## src/rtl/quad_decoder_array.sv

```systemverilog
// quad_decoder_array: multi-channel quadrature decoder with glitch filter, detent FSM and wrapping position counter; ENC_VELOCITY_EN adds a steps-per-window velocity measurement
module quad_decoder_array #(
  parameter int NUM_CH   = 2,
  parameter int CNT_W    = 5,
  parameter int MODULUS  = 20,
  parameter int FILT_LEN = 4,
  parameter int VEL_WIN  = 100000
) (
  input  logic                    clk,
  input  logic                    rst_n,
  input  logic [NUM_CH-1:0]       enc_a,
  input  logic [NUM_CH-1:0]       enc_b,
  input  logic [NUM_CH-1:0]       clr,
  output logic [NUM_CH*CNT_W-1:0] count,
  output logic [NUM_CH-1:0]       step_up,
  output logic [NUM_CH-1:0]       step_dn,
  output logic [NUM_CH-1:0]       dir,
  output logic [NUM_CH*8-1:0]     vel,
  output logic                    vel_valid
);

  localparam logic [2:0] S_IDLE = 3'd0;
  localparam logic [2:0] S_R1   = 3'd1;
  localparam logic [2:0] S_R2   = 3'd2;
  localparam logic [2:0] S_R3   = 3'd3;
  localparam logic [2:0] S_L1   = 3'd4;
  localparam logic [2:0] S_L2   = 3'd5;
  localparam logic [2:0] S_L3   = 3'd6;
  localparam logic [CNT_W-1:0] TOP = (MODULUS == 0) ? {CNT_W{1'b1}} : CNT_W'(MODULUS - 1);

  if (NUM_CH < 1 || NUM_CH > 8) begin : g_bad_num_ch
    $error("NUM_CH must be 1..8");
  end
  if (FILT_LEN < 1 || FILT_LEN > 16) begin : g_bad_filt_len
    $error("FILT_LEN must be 1..16");
  end
  if (MODULUS < 0 || MODULUS > (1 << CNT_W)) begin : g_bad_modulus
    $error("MODULUS must be 0 or at most 2^CNT_W");
  end
  if (VEL_WIN < 2) begin : g_bad_vel_win
    $error("VEL_WIN must be at least 2");
  end

`ifdef ENC_VELOCITY_EN
  localparam int WIN_W = $clog2(VEL_WIN);
  logic [WIN_W-1:0] win_q;
  logic             win_end;
  logic             vv_q;
  assign win_end   = win_q == WIN_W'(VEL_WIN - 1);
  assign vel_valid = vv_q;
  // free-running window counter; vel_valid follows the last window cycle
  always_ff @(posedge clk or negedge rst_n)
    if (!rst_n) begin
      win_q <= '0;
      vv_q  <= 1'b0;
    end else begin
      win_q <= win_end ? '0 : win_q + WIN_W'(1);
      vv_q  <= win_end;
    end
`else
  assign vel       = '0;
  assign vel_valid = 1'b0;
`endif

  for (genvar i = 0; i < NUM_CH; i++) begin : g_ch
    logic [1:0]       s1_q, s2_q, f_q;
    logic [4:0]       run_q [2];
    logic [2:0]       st_q, st_d;
    logic             up_q, up_d, dn_q, dn_d, dir_q, dir_d;
    logic [CNT_W-1:0] cnt_q, cnt_d;
    logic             a, b;
    assign a = f_q[0];
    assign b = f_q[1];
    // two-flop synchronizer then per-bit stability filter (bit 0 = A, bit 1 = B)
    always_ff @(posedge clk or negedge rst_n)
      if (!rst_n) begin
        s1_q     <= '1;
        s2_q     <= '1;
        f_q      <= '1;
        run_q[0] <= '0;
        run_q[1] <= '0;
      end else begin
        s1_q <= {enc_b[i], enc_a[i]};
        s2_q <= s1_q;
        for (int k = 0; k < 2; k++)
          if (s2_q[k] == f_q[k]) run_q[k] <= '0;
          else if (run_q[k] == 5'(FILT_LEN - 1)) begin
            f_q[k]   <= s2_q[k];
            run_q[k] <= '0;
          end else run_q[k] <= run_q[k] + 5'd1;
      end
    // detent FSM: a step is only produced on re-entering IDLE from R3 or L3
    always_comb begin
      st_d = S_IDLE;
      up_d = 1'b0;
      dn_d = 1'b0;
      case (st_q)
        S_IDLE: st_d = !b ? S_R1 : !a ? S_L1 : S_IDLE;
        S_R1:   st_d = b ? S_IDLE : !a ? S_R2 : S_R1;
        S_R2:   st_d = a ? S_R1 : b ? S_R3 : S_R2;
        S_R3: begin
          st_d = !b ? S_R2 : a ? S_IDLE : S_R3;
          up_d = b & a;
        end
        S_L1:   st_d = a ? S_IDLE : !b ? S_L2 : S_L1;
        S_L2:   st_d = b ? S_L1 : a ? S_L3 : S_L2;
        S_L3: begin
          st_d = !a ? S_L2 : b ? S_IDLE : S_L3;
          dn_d = a & b;
        end
        default: st_d = S_IDLE;
      endcase
    end
    // clear wins over a simultaneous step; direction still follows the step
    always_comb begin
      cnt_d = clr[i] ? '0
            : up_d   ? (cnt_q == TOP ? '0 : cnt_q + CNT_W'(1))
            : dn_d   ? (cnt_q == '0 ? TOP : cnt_q - CNT_W'(1))
            : cnt_q;
      dir_d = up_d ? 1'b1 : dn_d ? 1'b0 : dir_q;
    end
    // FSM state, step pulses, position and direction registers
    always_ff @(posedge clk or negedge rst_n)
      if (!rst_n) begin
        st_q  <= S_IDLE;
        up_q  <= 1'b0;
        dn_q  <= 1'b0;
        dir_q <= 1'b0;
        cnt_q <= '0;
      end else begin
        st_q  <= st_d;
        up_q  <= up_d;
        dn_q  <= dn_d;
        dir_q <= dir_d;
        cnt_q <= cnt_d;
      end
    assign count[i*CNT_W +: CNT_W] = cnt_q;
    assign step_up[i] = up_q;
    assign step_dn[i] = dn_q;
    assign dir[i]     = dir_q;
`ifdef ENC_VELOCITY_EN
    logic [7:0] tal_q, vel_q;
    logic       stp;
    assign stp = up_q | dn_q;
    // saturating step tally; a step in the last window cycle opens the next tally
    always_ff @(posedge clk or negedge rst_n)
      if (!rst_n) begin
        tal_q <= '0;
        vel_q <= '0;
      end else if (win_end) begin
        vel_q <= tal_q;
        tal_q <= {7'd0, stp};
      end else if (stp && tal_q != 8'hFF) tal_q <= tal_q + 8'd1;
    assign vel[i*8 +: 8] = vel_q;
`endif
  end

endmodule

```

## config.mk

```make
export PLATFORM = asap7
export DESIGN_NAME = quad_decoder_array
export DESIGN_NICKNAME = d
export VERILOG_FILES = /design/src/rtl/quad_decoder_array.sv
export SDC_FILE = /design/constraint.sdc
export NUM_CORES = 1
export LEC_CHECK = 0
export CELL_PAD_IN_SITES_DETAIL_PLACEMENT = 2
export CELL_PAD_IN_SITES_GLOBAL_PLACEMENT = 2
export CORE_UTILIZATION = 42
export CORNER = TC
export CTS_CLUSTER_SIZE = 24
export DETAILED_ROUTE_END_ITERATION = 10
export DONT_BUFFER_PORTS = 1
export PLACE_DENSITY_LB_ADDON = 0.1
export REMOVE_ABC_BUFFERS = 1
export SLEW_MARGIN = 10
export SYNTH_ARGS = -nofsm -noshare
export SYNTH_HDL_FRONTEND = slang
export SYNTH_SLANG_ARGS = --single-unit
export TNS_END_PERCENT = 10
```

## constraint.sdc

```tcl
# times in ps, capacitances in fF
create_clock -name clk -period 276 [get_ports clk]
set_input_delay 41.4 -clock clk [delete_from_list [all_inputs] [get_ports clk]]
set_output_delay 41.4 -clock clk [all_outputs]
set_load 0.5 [all_outputs]
```

==> impl_metrics.tcl, run 1 <==
set metrics [dict create \
    cts_root_buffer "BUFx2" \
    synth-seq-area-share_pct 47.0 \
    syn_area_um2 43.6 \
    detailroute.wirelength.m4_um 43 \
    vdd_ir_drop_max_uv 5160 \
    diodes 0 \
    drt-m2-wl_um 294 \
    tritoncts.num_buffers 5 \
    floorplan.die.height_um 12.2 \
    hpwl_um 570 \
    average_size_of_a_mapped_cell_um2 0.143 \
    grt_start_max_net_pins 31 \
    floorplan.initialDensity_pct 43.0 \
    design.final.nets 392 \
    clock_skew_ps 6.40 \
    report.final.setup_viol 0 \
    final_layout_size_suffix_gt1_share_pct 32.7 \
    vias_per_cell 5.90 \
    placement.setup.worst_slack_ps 13.7 \
    endpoint_kind "register" \
    topRoutingLayerUsed "M5" \
    routed_wl_um 767 \
    global_route.usage.total_pct 6.54 \
    dpl-instance-area_um2 47.5 \
    core_um2 101 \
    yosys.area_share.simple_pct 19.7 \
    final_core_util_pct 49.0 \
    clk_transition_reported_paths_ps 52 \
    fp.dieArea_um2 148 \
    place.detailed.instances 431 \
    ys.flop_type "DFFASRHQNx1" \
    finish.instance_area_um2 49.7 \
    fin_crit_ps 266 \
    largest_buffer_count_on_any_clock_path 2 \
    path_class "register to register" \
    synth-warning-count 1 \
    route.m3.wl_um 403 \
    first_pass_iters 3 \
    worstHoldPathType "input port to register" \
    cellPowerDensity_nw_per_um2 14800 \
    finalHoldViolCount 0 \
    timing.critical_path.required_ps 327 \
    worstMarginPinSlew_ps 113 \
    post_synth_inst_count 305 \
    share_of_synthesized_registers_carrying_an_async_set_or_reset_pct 100 \
    place_congestion 0.518 \
    cp.arrival_ps 316 \
    synth_top_area_share_pct 47.0 \
    yosys.area_share.adder_pct 0.301 \
    die_width_um 12.2 \
    finalCritPeriodShare_pct 96.2 \
    pin_count 41 \
    critPathMaxFanout 7 \
    synth_most_common_cell "DFFASRHQNx1" \
    vias 2707 \
    run_status "completed" \
    slew_viol_final 0 \
    max_freq_mhz 3770 \
    number_of_global_route_vias_before_repair 2807 \
    tns_ps 0 \
    crit_slowest_cell "DFFASRHQNx1" \
    synth_commonest_cells "54 x DFFASRHQNx1, 39 x INVx1, 27 x BUFx2" \
    cts.htree.levels 2 \
    synth_xor_xnor_area_share_pct 8.84 \
    placement_rows 37 \
    maxCapViolations 0 \
    total_leakage_power_nw 35.3 \
    synth_seq_cells 54 \
    cts_tree "done" \
    io_buffers 0 \
    yosys.area.top_type "DFFASRHQNx1" \
    antenna_violating_nets_left 0 \
    cts_post_setup_buffers_inserted 0 \
    post_synth_num_cell_types 34 \
    final_critical_path_setup_slack_ps 10.4 \
    combinational_family_with_the_most_area_after_synthesis "simple AND/OR/NAND/NOR gates" \
    worst_path_max_stage_delay_ps 86 \
    grt_pass1_wl_um 1290 \
    grt_setup_unrepaired "false" \
    path_cells "INVx2 > OR5x1 > INVx4 > OR2x2 > AO21x1 > OA211x2" \
    cts.sink_count 54 \
    post_drt_wl_per_cell_um 1.67 \
    area_added_between_synthesis_and_finish_pct 14.1 \
    max_slew_headroom_at_the_worst_pin_pct 64.8 \
    insertion_delay_ps 61 \
    synth_compound_area_share_pct 12.8 \
    synth_area_leaders "DFFASRHQNx1 47%, XOR2x2 6.3%, BUFx2 4.5%, AND2x2 4.0%, INVx1 3.9%" \
    timing.critical_path.from_type "register" \
    drc 0 \
    final-instance-count-excl-fill 459 \
    drt_iter0_markers 48 \
    grt.overflow.total 0 \
]
-- per-layer routing --
layer,vias up,track usage [%]
M5,0,1.96
M3,91,14.6
M1,1055,-
M6,0,0
M4,26,2.00
M2,1535,13.2
M7,-,0
-- metrics by stage --
| step | power, mW | hold WS [ps] |
|---|---|---|
| final | 0.735 | 3.71 |
| after global routing | 0.767 | 0.919 |
| after CTS | 0.741 | 2.81 |
| after detailed placement | 0.631 | 21.0 |
| after global placement | 0.626 | 21.3 |
| after floorplan | 0.564 | 14.7 |
-- path summary, 6_finish.rpt --
check,start,endpoint,slack (ps),depth (start not counted)
min reg2reg,g_ch[0].s1_q[1],g_ch[0].s2_q[1],44,1
max reg2reg,g_ch[1].st_q[2],g_ch[1].cnt_q[2],10,6
max in group asynchronous,rst_n,g_ch[0].dir_q,175,4
min in group asynchronous,rst_n,g_ch[1].run_q[8],9,3
min,clr[1],g_ch[1].cnt_q[4],4,3
max,g_ch[1].st_q[2],g_ch[1].cnt_q[2],10,6
-- worst max-delay path, delay by kind of cell, from the launching register on --
family                 cells  cell delay (ps)
AND/OR/NAND/NOR            2               91
flip-flops                 1               86
buffers and inverters      2               35
AO/OA/AOI/OAI              2               43
-- layout make-up --
class | instances | area (um^2)
clock buffer | 5 | 0.365
clock inverter | 3 | 0.248
fill | 700 | 51.7
inverter | 43 | 2.00
multi-input combinational | 170 | 18.1
sequential | 54 | 20.5
tap | 74 | 2.16
tie | 71 | 3.11
timing repair buffer | 39 | 3.22
-- where the power goes --
group	internal [mW]	switching (mW)
Combinational	0.180	0.149
Clock	0.0240	0.0773
Sequential	0.246	0.0587
-- registers in the layout, summed over array words and instances, names as in the netlist --
register / flops
g_ch.cnt_q: 10
g_ch.run_q: 20
g_ch.up_q: 2
g_ch.dn_q: 2
g_ch.dir_q: 2
g_ch.f_q: 4
g_ch.s1_q: 4
g_ch.s2_q: 4
g_ch.st_q: 6
-- cell families after synthesis --
logic type	Yosys count
AO/OA/AOI/OAI	51
XOR/XNOR	24
adder cells (fa/ha/maj)	1
buffers and inverters	79
flip-flops	54
other	2
AND/OR/NAND/NOR	94
-- repair_timing --
| action | CTS | global route |
|---|---|---|
| endpoints found under the hold margin | 65 | 0 |
| hold buffers | 20 | 0 |
| setup endpoints to repair | 0 | 0 |
-- placed cells by master, fill, tap and decap left out, types with 10 or more instances in the layout --
cell type    synthesis  final
TIELOx1              1     17
BUFx2               27     24
XOR2x2              17     17
INVx1               39     39
OR3x1               15     15
NAND2x1             15     15
TIEHIx1              1     54
NOR2x1              10     10
OA21x2              12     12
DFFASRHQNx1         54     54
BUFx3                7     19
AND2x2              20     20
AO21x1              14     14
Power figures use the tool's default switching activity.
==> run 2, diff against run 1 <==
Settings changed: CORE_ASPECT_RATIO from default to 1.4, PLACE_DENSITY from default to 0.89, PLACE_DENSITY_LB_ADDON 0.1 to default.
==> run 2 against run 1 <==
Maximum frequency down 0.90%. Sequential power about the same. Routed wire length up 9.1%. Clock skew down 2.6 ps. Flip-flop and latch count unchanged. Total power up 2.8%. Combinational power up 4%. Sequential share of layout area down 0.18 points. Utilization up 0.24 points.
==> impl_metrics.tcl, run 2 (same netlist as run 1, synthesis figures left out) <==
set metrics [dict create \
    run_status "completed" \
    grt.overflow.total 0 \
    diodes 0 \
    largest_register_ff_count 20 \
    report.final.setup_viol 0 \
    critPathMaxFanout 7 \
    fin_crit_ps 268 \
    finalHoldViolCount 0 \
    clk_transition_reported_paths_ps 27 \
    place.detailed.instances 444 \
    core_um2 101 \
    final_layout_size_suffix_gt1_share_pct 32.2 \
    floorplan.initialDensity_pct 43.0 \
    topRoutingLayerUsed "M5" \
    worst_r2r_startpoint "g_ch[1].st_q[2]" \
    critical_path.endpoint "g_ch[1].cnt_q[1]" \
    grt_pass1_wl_um 1350 \
    maxCapViolations 0 \
    io_buffers 0 \
    timing.critical_path.required_ps 318 \
    drc 0 \
    rr_endpoint "g_ch[1].cnt_q[1]" \
    worst_setup_path_startpoint "g_ch[1].st_q[2]" \
    cts_tree "done" \
    endpoint_kind "register" \
    placement_rows 44 \
    grt_start_max_net_pins 55 \
    post_drt_wl_per_cell_um 1.78 \
    clock_skew_ps 3.85 \
    first_pass_iters 2 \
    largest_buffer_count_on_any_clock_path 2 \
    ff2ff_path_depth 6 \
    insertion_delay_ps 58 \
    worstMarginPinSlew_ps 257 \
    largest_register "g_ch.run_q" \
    cts.htree.levels 2 \
    drt_iter0_markers 46 \
    max_slew_headroom_at_the_worst_pin_pct 19.6 \
    worst_hold_slack_ps 11.7 \
    timing.critical_path.from_type "register" \
    design.final.nets 390 \
    place_congestion 0.531 \
    crit_slowest_cell "DFFASRHQNx1" \
    vias_per_cell 5.80 \
    cts.sink_count 54 \
    path_buf_inv 2 \
    fp.dieArea_um2 149 \
    tns_ps 0 \
    cp.arrival_ps 310 \
    hpwl_um 611 \
    final_core_util_pct 49.3 \
    routed_wl_um 837 \
    cellPowerDensity_nw_per_um2 15100 \
    max_freq_mhz 3730 \
    vias 2728 \
    total_leakage_power_nw 35.0 \
    finish.instance_area_um2 49.9 \
    worst_path_max_stage_delay_ps 79 \
    largestRegisters "g_ch.run_q: 20 flops, g_ch.cnt_q: 10 flops, g_ch.st_q: 6 flops" \
    antenna_violating_nets_left 0 \
    timing.reg2reg.setup_slack_ps 8 \
    final-instance-count-excl-fill 470 \
    global_route.usage.total_pct 7.06 \
    die_width_um 10.6 \
    number_of_global_route_vias_before_repair 2735 \
    finalCritPeriodShare_pct 97.1 \
    detailroute.wirelength.m4_um 47 \
    critPathTopFamily "simple AND/OR/NAND/NOR gates" \
    grt_setup_unrepaired "false" \
    cts_root_buffer "BUFx4" \
    dpl-instance-area_um2 47.9 \
    drt-m2-wl_um 288 \
    tritoncts.num_buffers 5 \
    vdd_ir_drop_max_uv 3720 \
    route.m3.wl_um 480 \
    pin_count 41 \
    crit_cells 6 \
    slew_viol_final 0 \
    worstHoldPathType "input port to register" \
    floorplan.die.height_um 14.1 \
    layout_common_cells "54 x DFFASRHQNx1, 54 x TIEHIx1, 39 x INVx1" \
    area_added_between_synthesis_and_finish_pct 14.6 \
    path_cells "INVx2 > OR5x1 > INVx4 > AO21x1 > XNOR2x2 > AND2x2" \
    path_class "register to register" \
]
## run 2: cell count changes in the layout (fill, tap and decap cells not counted)
cell   change
INVx4      -2
BUFx8      -1
BUFx4      +5
BUFx2      -5
INVx3      -1
BUFx3      +1
## run 2: worst min-delay path by stage
stage | from | endpoint | slack (ps) | cells after the start
after floorplan | rst_n | g_ch[0].f_q[0] | 15 | 0
after global placement | rst_n | g_ch[0].run_q[2] | 22 | 0
after detailed placement | rst_n | g_ch[0].run_q[3] | 22 | 0
after CTS | clr[1] | g_ch[1].cnt_q[4] | 9 | 3
after global routing | clr[1] | g_ch[1].cnt_q[4] | 9 | 3
final | clr[1] | g_ch[1].cnt_q[4] | 12 | 3
## run 2: where the power goes
group          internal (mW)  switching (mW)  total (mW)
Clock                 0.0403          0.0671       0.107
Sequential             0.247          0.0603       0.307
Combinational          0.185           0.156       0.341
Total                  0.473           0.283       0.756
## run 2: worst min-delay path: cells and delay by family
family,cells,cell delay [ps]
buffers and inverters,2,34
AO/OA/AOI/OAI,1,11
## run 2: per-layer routing
layer,track usage [%],vias up
M7,0,-
M4,2.35,22
M2,13.3,1565
M6,0,0
M1,-,1050
M5,1.93,0
M3,16.4,91
## run 2: layout make-up
type,instances,area [um^2]
inverter,43,2.00
clock buffer,7,0.656
sequential,54,20.5
fill,683,51.4
timing repair buffer,37,2.99
tie,71,3.11
tap,88,2.57
multi-input combinational,170,18.1
## run 2: through the flow
step,setup slack [ps],total power [mW]
2_1_floorplan,9.45,0.564
3_3_place_gp,19.1,0.628
3_5_place_dp,10.0,0.637
4_1_cts,6.84,0.754
5_1_grt,2.77,0.786
6_report,8.02,0.756
## run 2: timing repair
| item | in CTS | in global routing |
|---|---|---|
| hold buffers | 17 | 0 |
| endpoints found under the hold margin | 64 | 0 |
| setup endpoints to repair | 0 | 1 |
| setup buffers | 0 | 2 |
| resized for setup | 0 | 0 |
==> run 3, diff against run 2 <==
Settings changed: MAX_ROUTING_LAYER from default to M5.
Clock period 276 ps to 280 ps, I/O delays scaled along.
==> run 3 against run 2 <==
First-iteration DRC count is 20% lower. Sequential power fell by 1%. Non-clock buffer count stayed put. Die area is the same. Worst hold slack lost 2.6 ps. Clock-buffer cell count decreased by 2. Clock power is 11% higher. Critical endpoint is now g_ch[1].cnt_q[4].
==> impl_metrics.tcl, run 3 (same netlist as run 1, synthesis figures left out) <==
set metrics [dict create \
    antenna_violating_nets_left 0 \
    final_layout_size_suffix_gt1_share_pct 32.4 \
    tns_ps 0 \
    finalPower_mw 0.753 \
    largest_buffer_count_on_any_clock_path 2 \
    layout_common_cells "54 x DFFASRHQNx1, 54 x TIEHIx1, 39 x INVx1" \
    core_um2 101 \
    route.m3.wl_um 475 \
    cp.arrival_ps 312 \
    drt-m2-wl_um 284 \
    worst_setup_path_startpoint "g_ch[1].st_q[2]" \
    grt_pass1_wl_um 1330 \
    cts.sink_count 54 \
    hold-path-cell-count 3 \
    filler_cell_count 665 \
    worst_path_max_stage_delay_ps 77 \
    clock_skew_ps 5.30 \
    largestRegisters "g_ch.run_q: 20 flops, g_ch.cnt_q: 10 flops, g_ch.st_q: 6 flops" \
    placement_rows 44 \
    cellPowerDensity_nw_per_um2 15000 \
    global_route.usage.total_pct 9.15 \
    grt_start_max_net_pins 55 \
    timing.critical_path.required_ps 324 \
    clk_transition_reported_paths_ps 30 \
    io_buffers 0 \
    largest_register_ff_count 20 \
    die_width_um 10.6 \
    largest_register "g_ch.run_q" \
    insertion_delay_ps 61 \
    vias_per_cell 5.73 \
    total_leakage_power_nw 35.3 \
    whs_endpoint "g_ch[1].cnt_q[4]" \
    floorplan.die.height_um 14.1 \
    worst_r2r_startpoint "g_ch[1].st_q[2]" \
    place_congestion 0.578 \
    cts_tree "done" \
    cts.htree.levels 2 \
    report.final.setup_viol 0 \
    max_slew_headroom_at_the_worst_pin_pct 71.3 \
    cts_root_buffer "BUFx4" \
    tritoncts.num_buffers 5 \
    timing.reg2reg.setup_slack_ps 12 \
    number_of_global_route_vias_before_repair 2809 \
    path_cells "BUFx3 > NOR2x1 > AND4x1 > AND3x1 > XNOR2x2 > AOI211x1" \
    critPathMaxFanout 5 \
    drt_iter0_markers 37 \
    maxCapViolations 0 \
    timing.critical_path.from_type "register" \
    crit_slowest_cell "DFFASRHQNx1" \
    vias 2699 \
    vdd_ir_drop_max_uv 4380 \
    fin_crit_ps 268 \
    finalCritPeriodShare_pct 95.6 \
    drc 0 \
    diodes 0 \
    run_status "completed" \
    detailroute.wirelength.m4_um 43 \
    max_freq_mhz 3740 \
    routed_wl_um 828 \
    area_added_between_synthesis_and_finish_pct 15.1 \
    grt_setup_unrepaired "false" \
    finalHoldViolCount 0 \
    ff2ff_path_depth 6 \
    first_pass_iters 3 \
    fp.dieArea_um2 149 \
    grt.overflow.total 0 \
    slew_viol_final 0 \
    floorplan.initialDensity_pct 43.0 \
    endpoint_kind "register" \
    rr_endpoint "g_ch[1].cnt_q[4]" \
    pin_count 41 \
    post_drt_wl_per_cell_um 1.76 \
    worstHoldPathType "input port to register" \
    min_from "clr[1]" \
    worstMarginPinSlew_ps 91.8 \
    design.final.nets 390 \
    hpwl_um 639 \
    path_class "register to register" \
]
## run 3: worst max path at each step
stage	slack [ps]	to
2_1_floorplan	13	g_ch[0].cnt_q[4]
3_3_place_gp	17	g_ch[1].cnt_q[2]
3_5_place_dp	11	g_ch[1].cnt_q[2]
4_1_cts	5	g_ch[1].cnt_q[1]
5_1_grt	7	g_ch[1].cnt_q[4]
6_report	12	g_ch[1].cnt_q[4]
## run 3: area by class of cell
cell class | count | area, um^2 | share of cell area [%]
Tie cell | 71 | 3.11 | 6.19
Timing Repair Buffer | 37 | 3.06 | 6.10
Tap cell | 88 | 2.57 | 5.12
Clock buffer | 5 | 0.510 | 1.02
Inverter | 43 | 2.00 | 3.98
Multi-Input combinational cell | 170 | 18.1 | 36.2
Clock inverter | 3 | 0.306 | 0.610
Sequential cell | 54 | 20.5 | 40.8
## run 3: critical path, delay by kind of cell (launching register included)
| kind | cells | cell delay [ps] |
|---|---|---|
| AO/OA/AOI/OAI | 1 | 15 |
| flip-flops | 1 | 77 |
| AND/OR/NAND/NOR | 3 | 92 |
| XOR/XNOR | 1 | 36 |
| buffers and inverters | 1 | 30 |
## run 3: per-layer routing
metal  part of all wire [%]  vias up  GRT usage [%]
M1                        -     1051              -
M2                       34     1543           12.7
M3                       57       83           16.9
M4                      5.2       22           1.94
M5                      3.0        0           2.10
M6                        0        0              -
M7                        0        -              -
## run 3: per-stage QoR
step / instance area [um^2] / setup WS, ps / utilization, % / std cells / hold slack, ps
2_1_floorplan: 43.7 / 13.4 / - / 338 / 15.3
3_3_place_gp: 47.7 / 17.2 / 47.0 / 442 / 22.2
3_5_place_dp: 47.7 / 10.6 / 47.0 / 442 / 22.3
4_1_cts: 49.9 / 4.95 / 49.2 / 468 / 0.420
5_1_grt: 50.2 / 6.78 / 49.5 / 471 / 7.40
6_report: 50.2 / 12.3 / 49.5 / 471 / 9.06
## run 3: report_power, final
part           total [mW]  internal [mW]  switching [mW]
Clock               0.119         0.0394          0.0793
Sequential          0.303          0.243          0.0598
Combinational       0.331          0.181           0.150
## run 3: what timing repair did
action,CTS,global route
setup buffers,0,2
setup endpoints to repair,0,1
endpoints found under the hold margin,65,6
hold buffers,18,1
